==> config.mk <==
export PLATFORM = asap7
export DESIGN_NAME = latent_readout_stream
export DESIGN_NICKNAME = d
export VERILOG_FILES = /design/src/rtl/latent_readout_stream_pkg.sv /design/src/rtl/latent_readout_stream_fixed_requant_sat.sv /design/src/rtl/latent_readout_stream.sv
export SDC_FILE = /design/constraint.sdc
export NUM_CORES = 1
export LEC_CHECK = 0
export BUFFER_PORTS_ARGS = -buffer_cell BUFx2_ASAP7_75t_R
export CAP_MARGIN = 15
export CORE_MARGIN = 1.2
export CORE_UTILIZATION = 42
export CORNER = WC
export CTS_CLUSTER_DIAMETER = 40
export DETAILED_ROUTE_END_ITERATION = 8
export RECOVER_POWER = 100
export SLEW_MARGIN = 30
export SYNTH_ARGS = -nofsm -noshare
export SYNTH_HDL_FRONTEND = slang
export SYNTH_HIERARCHICAL = 1
export SYNTH_MINIMUM_KEEP_SIZE = 0
export SYNTH_SLANG_ARGS = --single-unit
==> constraint.sdc <==
# times in ps, capacitances in fF
create_clock -name clk -period 1950 [get_ports clk]
set_input_delay 292.5 -clock clk [delete_from_list [all_inputs] [get_ports clk]]
set_output_delay 292.5 -clock clk [all_outputs]
set_load 0.5 [all_outputs]
==> src/rtl/latent_readout_stream_pkg.sv <==
// ---------------------------------------------------------------------------
// latent_readout_stream_pkg
// Shared definitions for the latent readout slice:
//   - default fixed-point widths of the dense-stage data path
//   - BRAM address and wait-counter widths
//   - readout FSM state encoding
// ---------------------------------------------------------------------------
package latent_readout_stream_pkg;

  localparam int DEF_INT_W  = 10;
  localparam int DEF_FRAC_W = 10;

  localparam int ADDR_W = 2;
  localparam int WAIT_W = 3;

  typedef enum logic [2:0] {
    ST_IDLE    = 3'd0,
    ST_ISSUE   = 3'd1,
    ST_WAIT    = 3'd2,
    ST_CAPTURE = 3'd3,
    ST_STREAM  = 3'd4,
    ST_DONE    = 3'd5
  } state_t;

endpackage

==> src/rtl/latent_readout_stream_fixed_requant_sat.sv <==
// ---------------------------------------------------------------------------
// fixed_requant_sat
// Combinational requantiser from Q(IN_INT_W.IN_FRAC_W) to
// Q(OUT_INT_W.OUT_FRAC_W): arithmetic shift right (truncate toward -inf),
// saturate to the output range, optionally clamp negatives to zero.
// Reusable by any dense stage that narrows its fixed-point format.
//
// Ports:
//   i_data  in   IN_INT_W+IN_FRAC_W    signed input value
//   o_data  out  OUT_INT_W+OUT_FRAC_W  signed requantised value
//
// Parameters:
//   RELU_EN  when 1, negative results are replaced by zero after saturation
// ---------------------------------------------------------------------------
module fixed_requant_sat #(
  parameter int IN_INT_W   = 10,
  parameter int IN_FRAC_W  = 10,
  parameter int OUT_INT_W  = 10,
  parameter int OUT_FRAC_W = 10,
  parameter bit RELU_EN    = 1'b0
) (
  input  logic signed [IN_INT_W+IN_FRAC_W-1:0]   i_data,
  output logic signed [OUT_INT_W+OUT_FRAC_W-1:0] o_data
);

  localparam int IN_W  = IN_INT_W + IN_FRAC_W;
  localparam int OUT_W = OUT_INT_W + OUT_FRAC_W;
  localparam int SHIFT = IN_FRAC_W - OUT_FRAC_W;

  logic signed [IN_W-1:0]  w_shifted;
  logic [IN_W-OUT_W:0]     w_upper;
  logic signed [OUT_W-1:0] w_sat;

  // The value fits the output format only when every bit from the output
  // sign position upward is a copy of the sign; otherwise clamp to the rail
  // matching the input sign.
  always_comb begin
    w_shifted = i_data >>> SHIFT;
    w_upper   = w_shifted[IN_W-1:OUT_W-1];
    if (!w_shifted[IN_W-1] && (|w_upper)) begin
      w_sat = {1'b0, {(OUT_W-1){1'b1}}};
    end else if (w_shifted[IN_W-1] && !(&w_upper)) begin
      w_sat = {1'b1, {(OUT_W-1){1'b0}}};
    end else begin
      w_sat = w_shifted[OUT_W-1:0];
    end
    o_data = w_sat;
    if (RELU_EN && w_sat[OUT_W-1]) begin
      o_data = '0;
    end
  end

endmodule

==> src/rtl/latent_readout_stream.sv <==
// ---------------------------------------------------------------------------
// latent_readout_stream
// Consumer of the latent-space dense stage. After the dense stage signals
// done, reads NEURON values from its output BRAM, requantises each one with
// saturation, holds them in a small register file and streams them to the
// decoder over a valid/ready interface.
//
// Ports:
//   clk                   in   1      clock
//   reset                 in   1      asynchronous active-high reset
//   dense_done            in   1      level done from the dense stage
//   dense_output_address  out  2      BRAM read address
//   dense_output_enable   out  1      high while the BRAM read port is owned
//   dense_output_data     in   INT_W+FRAC_W signed BRAM read data
//   latent_valid          out  1      output word valid
//   latent_ready          in   1      decoder accepts word
//   latent_data           out  OUT_INT_W+OUT_FRAC_W signed latent value
//   latent_last           out  1      high with the final word
//   done                  out  1      all words accepted; sticky until reset
//
// Build option:
//   LATENT_READOUT_RELU_EN  when defined, negative requantised values are
//                           stored as zero.
// ---------------------------------------------------------------------------
module latent_readout_stream
  import latent_readout_stream_pkg::*;
#(
  parameter int NEURON       = 2,
  parameter int INT_W        = DEF_INT_W,
  parameter int FRAC_W       = DEF_FRAC_W,
  parameter int OUT_INT_W    = 10,
  parameter int OUT_FRAC_W   = 10,
  parameter int READ_LATENCY = 2
) (
  input  logic                                clk,
  input  logic                                reset,
  input  logic                                dense_done,
  output logic [ADDR_W-1:0]                   dense_output_address,
  output logic                                dense_output_enable,
  input  logic signed [INT_W+FRAC_W-1:0]      dense_output_data,
  output logic                                latent_valid,
  input  logic                                latent_ready,
  output logic signed [OUT_INT_W+OUT_FRAC_W-1:0] latent_data,
  output logic                                latent_last,
  output logic                                done
);

  localparam int OUT_W = OUT_INT_W + OUT_FRAC_W;
  localparam int REGS  = 2 ** ADDR_W;

  localparam logic [ADDR_W-1:0] LAST_IDX = ADDR_W'(NEURON - 1);
  localparam logic [WAIT_W-1:0] LAT_LAST = WAIT_W'(READ_LATENCY - 1);

`ifdef LATENT_READOUT_RELU_EN
  localparam bit RELU_EN = 1'b1;
`else
  localparam bit RELU_EN = 1'b0;
`endif

  state_t                  r_state;
  logic [ADDR_W-1:0]       r_rdIdx;
  logic [ADDR_W-1:0]       r_wrIdx;
  logic [WAIT_W-1:0]       r_waitCnt;
  logic                    r_doneD;
  logic                    r_armed;
  logic [ADDR_W-1:0]       r_address;
  logic                    r_enable;
  logic                    r_valid;
  logic signed [OUT_W-1:0] r_data;
  logic                    r_last;
  logic                    r_done;
  logic signed [OUT_W-1:0] r_regs [REGS];

  logic signed [OUT_W-1:0] w_requant;
  logic [ADDR_W-1:0]       w_nextWr;
  logic                    w_start;

  fixed_requant_sat #(
    .IN_INT_W   (INT_W),
    .IN_FRAC_W  (FRAC_W),
    .OUT_INT_W  (OUT_INT_W),
    .OUT_FRAC_W (OUT_FRAC_W),
    .RELU_EN    (RELU_EN)
  ) u_requant (
    .i_data (dense_output_data),
    .o_data (w_requant)
  );

  // r_armed only becomes set once dense_done has been seen low, so a done
  // level that is already high when reset is released cannot start a frame.
  assign w_start  = dense_done && !r_doneD && r_armed;
  assign w_nextWr = r_wrIdx + ADDR_W'(1);

  // Readout FSM: per word ISSUE, READ_LATENCY x WAIT, CAPTURE with the
  // address held constant, then stream the register file to the decoder.
  // The address is loaded on entry to ISSUE so it is already stable in the
  // ISSUE cycle itself.
  always_ff @(posedge clk or posedge reset) begin
    if (reset) begin
      r_state   <= ST_IDLE;
      r_rdIdx   <= '0;
      r_wrIdx   <= '0;
      r_waitCnt <= '0;
      r_doneD   <= 1'b0;
      r_armed   <= 1'b0;
      r_address <= '0;
      r_enable  <= 1'b0;
      r_valid   <= 1'b0;
      r_data    <= '0;
      r_last    <= 1'b0;
      r_done    <= 1'b0;
      for (int i = 0; i < REGS; i++) begin
        r_regs[i] <= '0;
      end
    end else begin
      r_doneD <= dense_done;
      if (!dense_done) begin
        r_armed <= 1'b1;
      end
      case (r_state)
        ST_IDLE: begin
          if (w_start) begin
            r_rdIdx   <= '0;
            r_address <= '0;
            r_enable  <= 1'b1;
            r_state   <= ST_ISSUE;
          end
        end
        ST_ISSUE: begin
          r_address <= r_rdIdx;
          r_waitCnt <= '0;
          r_state   <= ST_WAIT;
        end
        ST_WAIT: begin
          r_waitCnt <= r_waitCnt + WAIT_W'(1);
          if (r_waitCnt == LAT_LAST) begin
            r_state <= ST_CAPTURE;
          end
        end
        ST_CAPTURE: begin
          r_regs[r_rdIdx] <= w_requant;
          if (r_rdIdx != LAST_IDX) begin
            r_rdIdx   <= r_rdIdx + ADDR_W'(1);
            r_address <= r_rdIdx + ADDR_W'(1);
            r_state   <= ST_ISSUE;
          end else begin
            // Present word 0 right away; with a single neuron it is the
            // value being captured in this very cycle.
            r_enable <= 1'b0;
            r_wrIdx  <= '0;
            r_valid  <= 1'b1;
            r_data   <= (NEURON == 1) ? w_requant : r_regs[0];
            r_last   <= (NEURON == 1);
            r_state  <= ST_STREAM;
          end
        end
        ST_STREAM: begin
          if (latent_ready) begin
            if (r_last) begin
              r_valid <= 1'b0;
              r_last  <= 1'b0;
              r_done  <= 1'b1;
              r_state <= ST_DONE;
            end else begin
              r_wrIdx <= w_nextWr;
              r_data  <= r_regs[w_nextWr];
              r_last  <= (w_nextWr == LAST_IDX);
            end
          end
        end
        ST_DONE: begin
          r_done <= 1'b1;
        end
        default: begin
          r_state <= ST_IDLE;
        end
      endcase
    end
  end

  assign dense_output_address = r_address;
  assign dense_output_enable  = r_enable;
  assign latent_valid         = r_valid;
  assign latent_data          = r_data;
  assign latent_last          = r_last;
  assign done                 = r_done;

endmodule
==> results.ini, run 1 <==
[timing]
whs_ps=77.1
finalSetupViolations=0
tightest_slew_ps=360
setup-tns-final_ps=0
fin_ws_ps=1218
grt_setup_unrepaired=false
final.period_utilization_pct=37.5
fin_worst_skew_ps=8.82
hold_viol=0
max_freq_mhz=1370
relSlewSlack_pct=-12.6
slew_viol_final=55
layout_min_cycle_time_ps=732

[yosys]
syn_area_sq_um=91.2
postSynthCellCount=615
ys_ff_latch=118
avgSynthCellArea_sq_um=0.148
ys_types=34
seq_area_frac_synth_pct=49.1
yosysWarnings=33

[hold_path]
hold_path.class=register to register

[status]
violations=slew limit
outcome=finished, violations left

[clocking]
postCtsSetupBuffers=0
cts_made_buffers=17
clk_latency_ps=124
ctsResizeCount=0
ctsHoldBuffers=0
clkSlewWorstSetupHoldPaths_ps=23
clock_sinks=118
clockRootBuffer=BUFx4
cts_htree_levels=4
tritoncts=done
cts.path.max_buffers=2

[die]
start_util_pct=42.6
die_w_um=17.1
ios=50
coreArea_sq_um=214
dieHeight_um=17.1
core.rowCount=54
design.die.area_sq_um=294

[global_route]
grt_pass1_vias=5552
grt_usage_pct=7.60
grt_pass1_wl_um=2910
grt_max_degree=64
gr-total-overflow=0

[route]
vias=5967
wl_m3_um=923
route.layer.m2.wl_um=727
drtAntennaViolNets=0
via_per_inst=6.86
drt_pre_antenna_iters=3
drt_iter0_markers=106
m4_length_um=122
wl_per_cell_um=2.08
wirelength_um=1810
drcViolationCount=0

[setup_path]
path_max_fanout=25
cp-start-kind=register
endpoint_kind=register
crit_type=register to register
required_ps=2058
arrival_ps=840

[layout]
multi_input_area_sq_um=38.0
fin_nets=773
area_delta_synth_final_pct=14.0
drive_gt1_share_pct=32.7
nFillCells=1089
n_antenna_cell=0
final_cell_mix=118 x DFFASRHQNx1, 118 x TIEHIx1, 104 x NAND2x1, 82 x OA21x2, 65 x BUFx2
regArea_sq_um=44.7

[power_and_ir_drop]
ir_drop_uv=374
leakagePower_nw=1230
power_density_mw_per_mm2=974

[run]
maxCapViolations=0

[placed_design]
gp_congestion=0.535
detailedPlace.worstSlack_ps=1307
portBuffers=49
hpwl_um=1180

-- through the flow --
step | power, mW | cells | instance area (sq um) | utilization [%]
2_1_floorplan | 0.0364 | 732 | 96.3 | -
3_3_place_gp | 0.0370 | 830 | 98.1 | 45.8
3_5_place_dp | 0.0373 | 836 | 99.2 | 46.3
4_1_cts | 0.102 | 868 | 105 | 48.9
5_1_grt | 0.104 | 870 | 104 | 48.5
6_report | 0.101 | 870 | 104 | 48.5
-- final timing paths --
| check | from | slack [ps] | cells past startpoint | to |
|---|---|---|---|---|
| max in group asynchronous | reset | 1322 | 4 | r_regs[13]$_DFFE_PP0P_ |
| worst min register to register | r_armed$_DFFE_PP0N_ | 77 | 1 | r_armed$_DFFE_PP0N_ |
| worst max register to register | r_state[2]$_DFFE_PP0P_ | 1218 | 6 | latent_data[8]$_DFFE_PP0P_ |
| worst max-delay path | r_state[2]$_DFFE_PP0P_ | 1218 | 6 | latent_data[8]$_DFFE_PP0P_ |
| min in group asynchronous | reset | 221 | 2 | r_regs[62]$_DFFE_PP0P_ |
| worst min-delay path | r_armed$_DFFE_PP0N_ | 77 | 1 | r_armed$_DFFE_PP0N_ |
-- kinds of logic (layout without fill, tap and decap cells) --
kind of cell | after synthesis | in the layout | synth area share [%]
AO/OA/AOI/OAI | 214 | 214 | 26.2
XOR/XNOR | 2 | 2 | 0.352
buffers and inverters | 126 | 156 | 9.07
flip-flops | 118 | 118 | 49.1
other | 1 | 118 | 0.0480
AND/OR/NAND/NOR | 154 | 154 | 15.2
-- cell usage after synthesis, drive strengths merged --
library cell  number  area [sq um]
DFFASRHQN        118          44.7
AOI21              3         0.350
AND2               4         0.350
AND5               1         0.117
XOR2               2         0.321
OA211             22          2.57
TIEHI              1        0.0437
AO31               1         0.233
OA21              82          8.37
OR4                1         0.102
AO32               2         0.233
AND4               2         0.204
NOR2               4         0.350
AOI22              1         0.146
OR2               21          1.84
OAI21             24          2.80
NAND3              2         0.321
AO21              34          3.00
NAND2            105          9.24
AND3               6         0.642
OR3                7         0.612
AO22              44          6.07
OAI22              1         0.146
OR5                1         0.117
INV               59          2.62
BUF               67          5.64
-- state kept, by name (all words and copies together), names as in the netlist, 2 cells and up --
name,cells
r_wrIdx,2
dense_output_address,2
latent_data,20
r_state,3
r_regs,80
r_waitCnt,3
r_rdIdx,2
-- critical path, stage by stage (launching register included) --
cell and delay, ps:
DFFASRHQNx1 163, INVx1 84, AND3x1 81, AO21x1 163, OAI21x1 99, BUFx2 73, AO22x1 47
-- routing by layer --
metal / GRT usage, % / up-vias / share of wire [%]
M2: 17.3 / 3446 / 40
M7: 0 / - / 0
M1: - / 2193 / -
M3: 15.7 / 278 / 51
M4: 2.11 / 50 / 6.7
M5: 1.98 / 0 / 2.0
M6: 0 / 0 / 0
-- final cells by class --
class	count	area share [%]
Tap cell	108	3.03
Clock buffer	28	4.94
Sequential cell	118	43.0
Clock inverter	4	0.309
Inverter	59	2.50
Multi-Input combinational cell	370	36.5
Tie cell	118	4.96
Timing Repair Buffer	65	4.74
-- power breakdown --
group | switching [mW] | internal [mW] | total [mW] | leakage (nW)
clock | 0.0224 | 0.0425 | 0.0650 | 108
sequential | 0.0000104 | 0.0316 | 0.0318 | 222
combinational | 0.00301 | 0.000575 | 0.00449 | 904
total | 0.0254 | 0.0746 | 0.101 | 1230
Note: power is estimated with default switching activity, not from simulation.
==> run 2: changes to the inputs <==
Clock period 1950 ps to 610 ps, I/O delays scaled along.
==> results.ini, run 2 (synthesis gave the netlist of run 1 again) <==
[route]
wl_per_cell_um=2.03
drt_iter0_markers=120
drcViolationCount=0
wirelength_um=1770
via_per_inst=6.86
vias=5980
drtAntennaViolNets=0
drt_pre_antenna_iters=3

[hold_path]
min_to=r_regs[70]$_DFFE_PP0P_
min_from=dense_output_data[10]
whs_path_depth=2
hold_path.class=primary input to register

[die]
die_w_um=17.1
ios=50
dieHeight_um=17.1
core.rowCount=54
design.die.area_sq_um=294
start_util_pct=42.6
coreArea_sq_um=214

[layout]
regMostFlops=r_regs
fin_util_pct=48.5
fin_area_sq_um=104
area_delta_synth_final_pct=14.0
n_antenna_cell=0
drive_gt1_share_pct=33.2
fin_nets=776
final_cell_mix=118 x DFFASRHQNx1, 118 x TIEHIx1, 105 x NAND2x1, 82 x OA21x2, 67 x BUFx2
largest_reg_flops=80

[timing]
tightest_slew_ps=296
relSlewSlack_pct=7.45
final.period_utilization_pct=84.9
max_freq_mhz=1930
setup-tns-final_ps=0
grt_setup_unrepaired=false
layout_min_cycle_time_ps=518
slew_viol_final=0
finalSetupViolations=0
fin_worst_skew_ps=8.41
hold_viol=0

[clocking]
tritoncts=done
clock_sinks=118
clk_latency_ps=122
cts_htree_levels=4
cts.path.max_buffers=2
clockRootBuffer=BUFx4
clkSlewWorstSetupHoldPaths_ps=22
cts_made_buffers=17
ctsResizeCount=0

[setup_path]
endpoint_kind=register
required_ps=696
path_max_fanout=40
arrival_ps=603
r2r-start=r_state[2]$_DFFE_PP0P_
crit_slowest_cell=BUFx2
cp-start-kind=register
path_common_cell=BUFx2
slowest_delay_ps=142
r2r_slack_ps=92
crit_type=register to register
r2r_cells=5
path_cells=BUFx2, NAND2x1, OR4x1, BUFx2, OA21x2
rr_endpoint=r_regs[74]$_DFFE_PP0P_

[global_route]
gr-total-overflow=0
grt_max_degree=42
grt_pass1_wl_um=2840
grt_usage_pct=7.38
grt_pass1_vias=5493

[run]
maxCapViolations=0

[placed_design]
portBuffers=49
dpl_cell_area_sq_um=99.4
gp_congestion=0.533
hpwl_um=1150

[power_and_ir_drop]
ir_drop_uv=1540
power_density_mw_per_mm2=3010
leakagePower_nw=1240

[status]
outcome=complete, no violations

==> run 2: changes by cell type in the layout (fill, tap and decap cells not counted), sizes merged <==
cell / before / now
INV: 63 / 65
==> run 2: metrics by stage <==
step / worst slack, ps / total power, mW / std cells / hold WS, ps
3_3_place_gp: 137 / 0.116 / 834 / 77.2
2_1_floorplan: 211 / 0.114 / 732 / 72.6
5_1_grt: 76.7 / 0.323 / 872 / 5.19
4_1_cts: 135 / 0.316 / 871 / 0.0614
6_report: 92.4 / 0.313 / 872 / 10.6
3_5_place_dp: 142 / 0.117 / 838 / 79.0
==> run 2: final cells by class <==
class,count,area [sq um]
Clock inverter,6,0.452
Sequential cell,118,44.7
Fill cell,1119,110
Multi-Input combinational cell,370,38.0
Timing Repair Buffer,68,5.07
Clock buffer,25,4.72
Tie cell,118,5.16
Inverter,59,2.62
Tap cell,108,3.15
==> run 2: layer usage <==
layer  track usage [%]  vias up  routed length, um
M7                   0        -                  0
M6                   0        0                  0
M5                1.86        0                 39
M4                2.05       48                120
M3                15.0      298                899
M2                17.1     3436                708
M1                   -     2198                  -
==> run 2: worst max-delay path: cells and delay by family, from the launching register on <==
| kind | cells | cell delay (ps) |
|---|---|---|
| AO/OA/AOI/OAI | 1 | 76 |
| buffers and inverters | 2 | 208 |
| flip-flops | 1 | 99 |
| AND/OR/NAND/NOR | 2 | 85 |
==> run 2: worst max path at each step <==
stage	startpoint	end	slack (ps)	depth (start not counted)
4_1_cts	r_state[1]$_DFFE_PP0P_	r_rdIdx[1]$_DFFE_PP0P_	135	5
3_5_place_dp	r_state[1]$_DFFE_PP0P_	r_rdIdx[1]$_DFFE_PP0P_	142	5
3_3_place_gp	r_state[2]$_DFFE_PP0P_	latent_data[6]$_DFFE_PP0P_	137	5
5_1_grt	r_state[2]$_DFFE_PP0P_	r_regs[71]$_DFFE_PP0P_	77	6
2_1_floorplan	r_state[2]$_DFFE_PP0P_	latent_data[0]$_DFFE_PP0P_	211	7
6_report	r_state[2]$_DFFE_PP0P_	r_regs[74]$_DFFE_PP0P_	92	5
==> run 2: repair_timing <==
action / CTS / global route
endpoints found under the setup margin: 0 / 0
hold endpoints to repair: 21 / 1
setup buffers: 0 / 0
hold buffers: 2 / 1
==> run 2: report_power, final <==
group / internal [mW] / switching, mW
logic: 0.00204 / 0.00969
registers: 0.101 / 0.0000327
clock network: 0.127 / 0.0727
total: 0.230 / 0.0824
==> run 3: changes to the inputs <==
Clock period 610 ps to 510 ps, I/O delays scaled along.
==> results.ini, run 3 (synthesis gave the netlist of run 1 again) <==
[die]
coreArea_sq_um=214
die_w_um=17.1
design.die.area_sq_um=294
core.rowCount=54
ios=50
dieHeight_um=17.1
start_util_pct=42.6

[clocking]
clockRootBuffer=BUFx4
cts_htree_levels=4
cts.path.max_buffers=2
cts_made_buffers=17
clock_sinks=118
tritoncts=done
clkSlewWorstSetupHoldPaths_ps=24
clk_latency_ps=123

[layout]
fin_nets=803
n_antenna_cell=0
regArea_sq_um=44.7
area_delta_synth_final_pct=16.2
nFillCells=1146
regMostFlops=r_regs
largest_reg_flops=80
multi_input_area_sq_um=37.9
drive_gt1_share_pct=34.6
final_cell_mix=118 x DFFASRHQNx1, 118 x TIEHIx1, 105 x NAND2x1, 87 x BUFx2, 82 x OA21x2

[setup_path]
crit_type=register to register
arrival_ps=563
required_ps=599
path_max_fanout=14
endpoint_kind=register
cp-start-kind=register

[global_route]
grt_pass1_wl_um=3010
grt_pass1_vias=5837
gr-total-overflow=0
grt_usage_pct=7.88
grt_max_degree=65

[power_and_ir_drop]
seqPwrFrac_pct=32.3
power_density_mw_per_mm2=3530
internal-power_mw=0.262
leakagePower_nw=1260
pwr-share-clk_pct=63.2
ir_drop_uv=1780
share_comb_of_total_power_pct=4.5
p_sw_share_pct=29.7
switchingPower_mw=0.111
total_power_mw=0.374

[timing]
layout_min_cycle_time_ps=474
fin_worst_skew_ps=8.77
tightest_slew_ps=445
hold_viol=0
finalSetupViolations=0
max_freq_mhz=2110
final.period_utilization_pct=92.9
setup-tns-final_ps=0
grt_setup_unrepaired=false
slew_viol_final=65
relSlewSlack_pct=-39.2
fin_ws_ps=36.4

[route]
drcViolationCount=0
m4_length_um=127
vias=6203
route.layer.m2.wl_um=736
wirelength_um=1860
wl_per_cell_um=2.07
wl_m3_um=962
drt_pre_antenna_iters=3
drtAntennaViolNets=0
via_per_inst=6.89
drt_iter0_markers=88

[hold_path]
hold_path.class=primary input to register

[run]
maxCapViolations=0

[placed_design]
hpwl_um=1190
portBuffers=49
gp_congestion=0.539
detailedPlace.worstSlack_ps=9.99

[status]
outcome=finished, violations left
violations=slew limit

## run 3: cell types whose count changed in the layout (fill, tap and decap cells not counted), moves of 2 or more
cell	delta
AO22x1	+10
AO22x2	-10
BUFx2	+20
BUFx3	+4
BUFx4f	+2
BUFx8	-5
INVx3	-3
INVx4	+3
INVx5	+5
## run 3: what timing repair did
action,in CTS,in global routing
endpoints found under the hold margin,83,0
setup buffers,0,2
gates resized for setup,0,1
endpoints found under the setup margin,0,9
hold buffers,23,0
## run 3: layout make-up
type | instances | share of cell area, %
clock buffers | 20 | 3.76
clock inverters | 12 | 1.06
inverters | 59 | 2.49
multi-input cells | 370 | 35.8
flip-flops and latches | 118 | 42.2
well taps | 108 | 2.97
tie cells | 118 | 4.87
repair buffers | 95 | 6.82
## run 3: metrics by stage
stage                     util [%]  std cells  hold slack, ps  instance area [sq um]
after floorplan                  -        732            57.6                   96.3
after global placement        46.2        839            77.8                   98.9
after detailed placement      46.4        843            79.0                   99.5
after CTS                     49.6        898            9.87                    106
after global routing          49.4        900            7.11                    106
final                         49.4        900            12.5                    106
## run 3: worst paths after layout
path | depth (start not counted) | start | slack [ps] | to
hold reg to reg | 1 | r_armed$_DFFE_PP0N_ | 77 | r_armed$_DFFE_PP0N_
setup / recovery | 8 | r_state[2]$_DFFE_PP0P_ | 36 | latent_data[9]$_DFFE_PP0P_
hold / removal | 3 | dense_done | 12 | r_doneD$_DFF_PP0_
setup reg to reg | 8 | r_state[2]$_DFFE_PP0P_ | 36 | latent_data[9]$_DFFE_PP0P_
min in group asynchronous | 3 | reset | 94 | r_regs[67]$_DFFE_PP0P_
max in group asynchronous | 4 | reset | 134 | r_regs[73]$_DFFE_PP0P_
## run 3: metal layers
layer	track usage (%)	part of all wire [%]	up-vias
M1	-	-	2253
M2	18.1	40	3594
M3	16.4	52	307
M4	2.17	6.8	49
M5	1.67	1.9	0
M6	0	0	0
M7	0	0	-
## run 3: worst max-delay path: stages (launching register included)
cell and delay (ps):
DFFASRHQNx1 100, BUFx3 57, NAND2x1 40, NOR2x1 24
AO21x2 70, OAI21x1 32, BUFx6f 40, BUFx4f 34
AO22x1 38
## run 3: power groups by stage
stage	Clock (mW)	Combinational, mW	Sequential, mW
2_1_floorplan	0	0.0122	0.124
3_3_place_gp	0	0.0147	0.124
3_5_place_dp	0	0.0148	0.124
4_1_cts	0.239	0.0171	0.121
5_1_grt	0.247	0.0184	0.121
6_report	0.237	0.0169	0.121
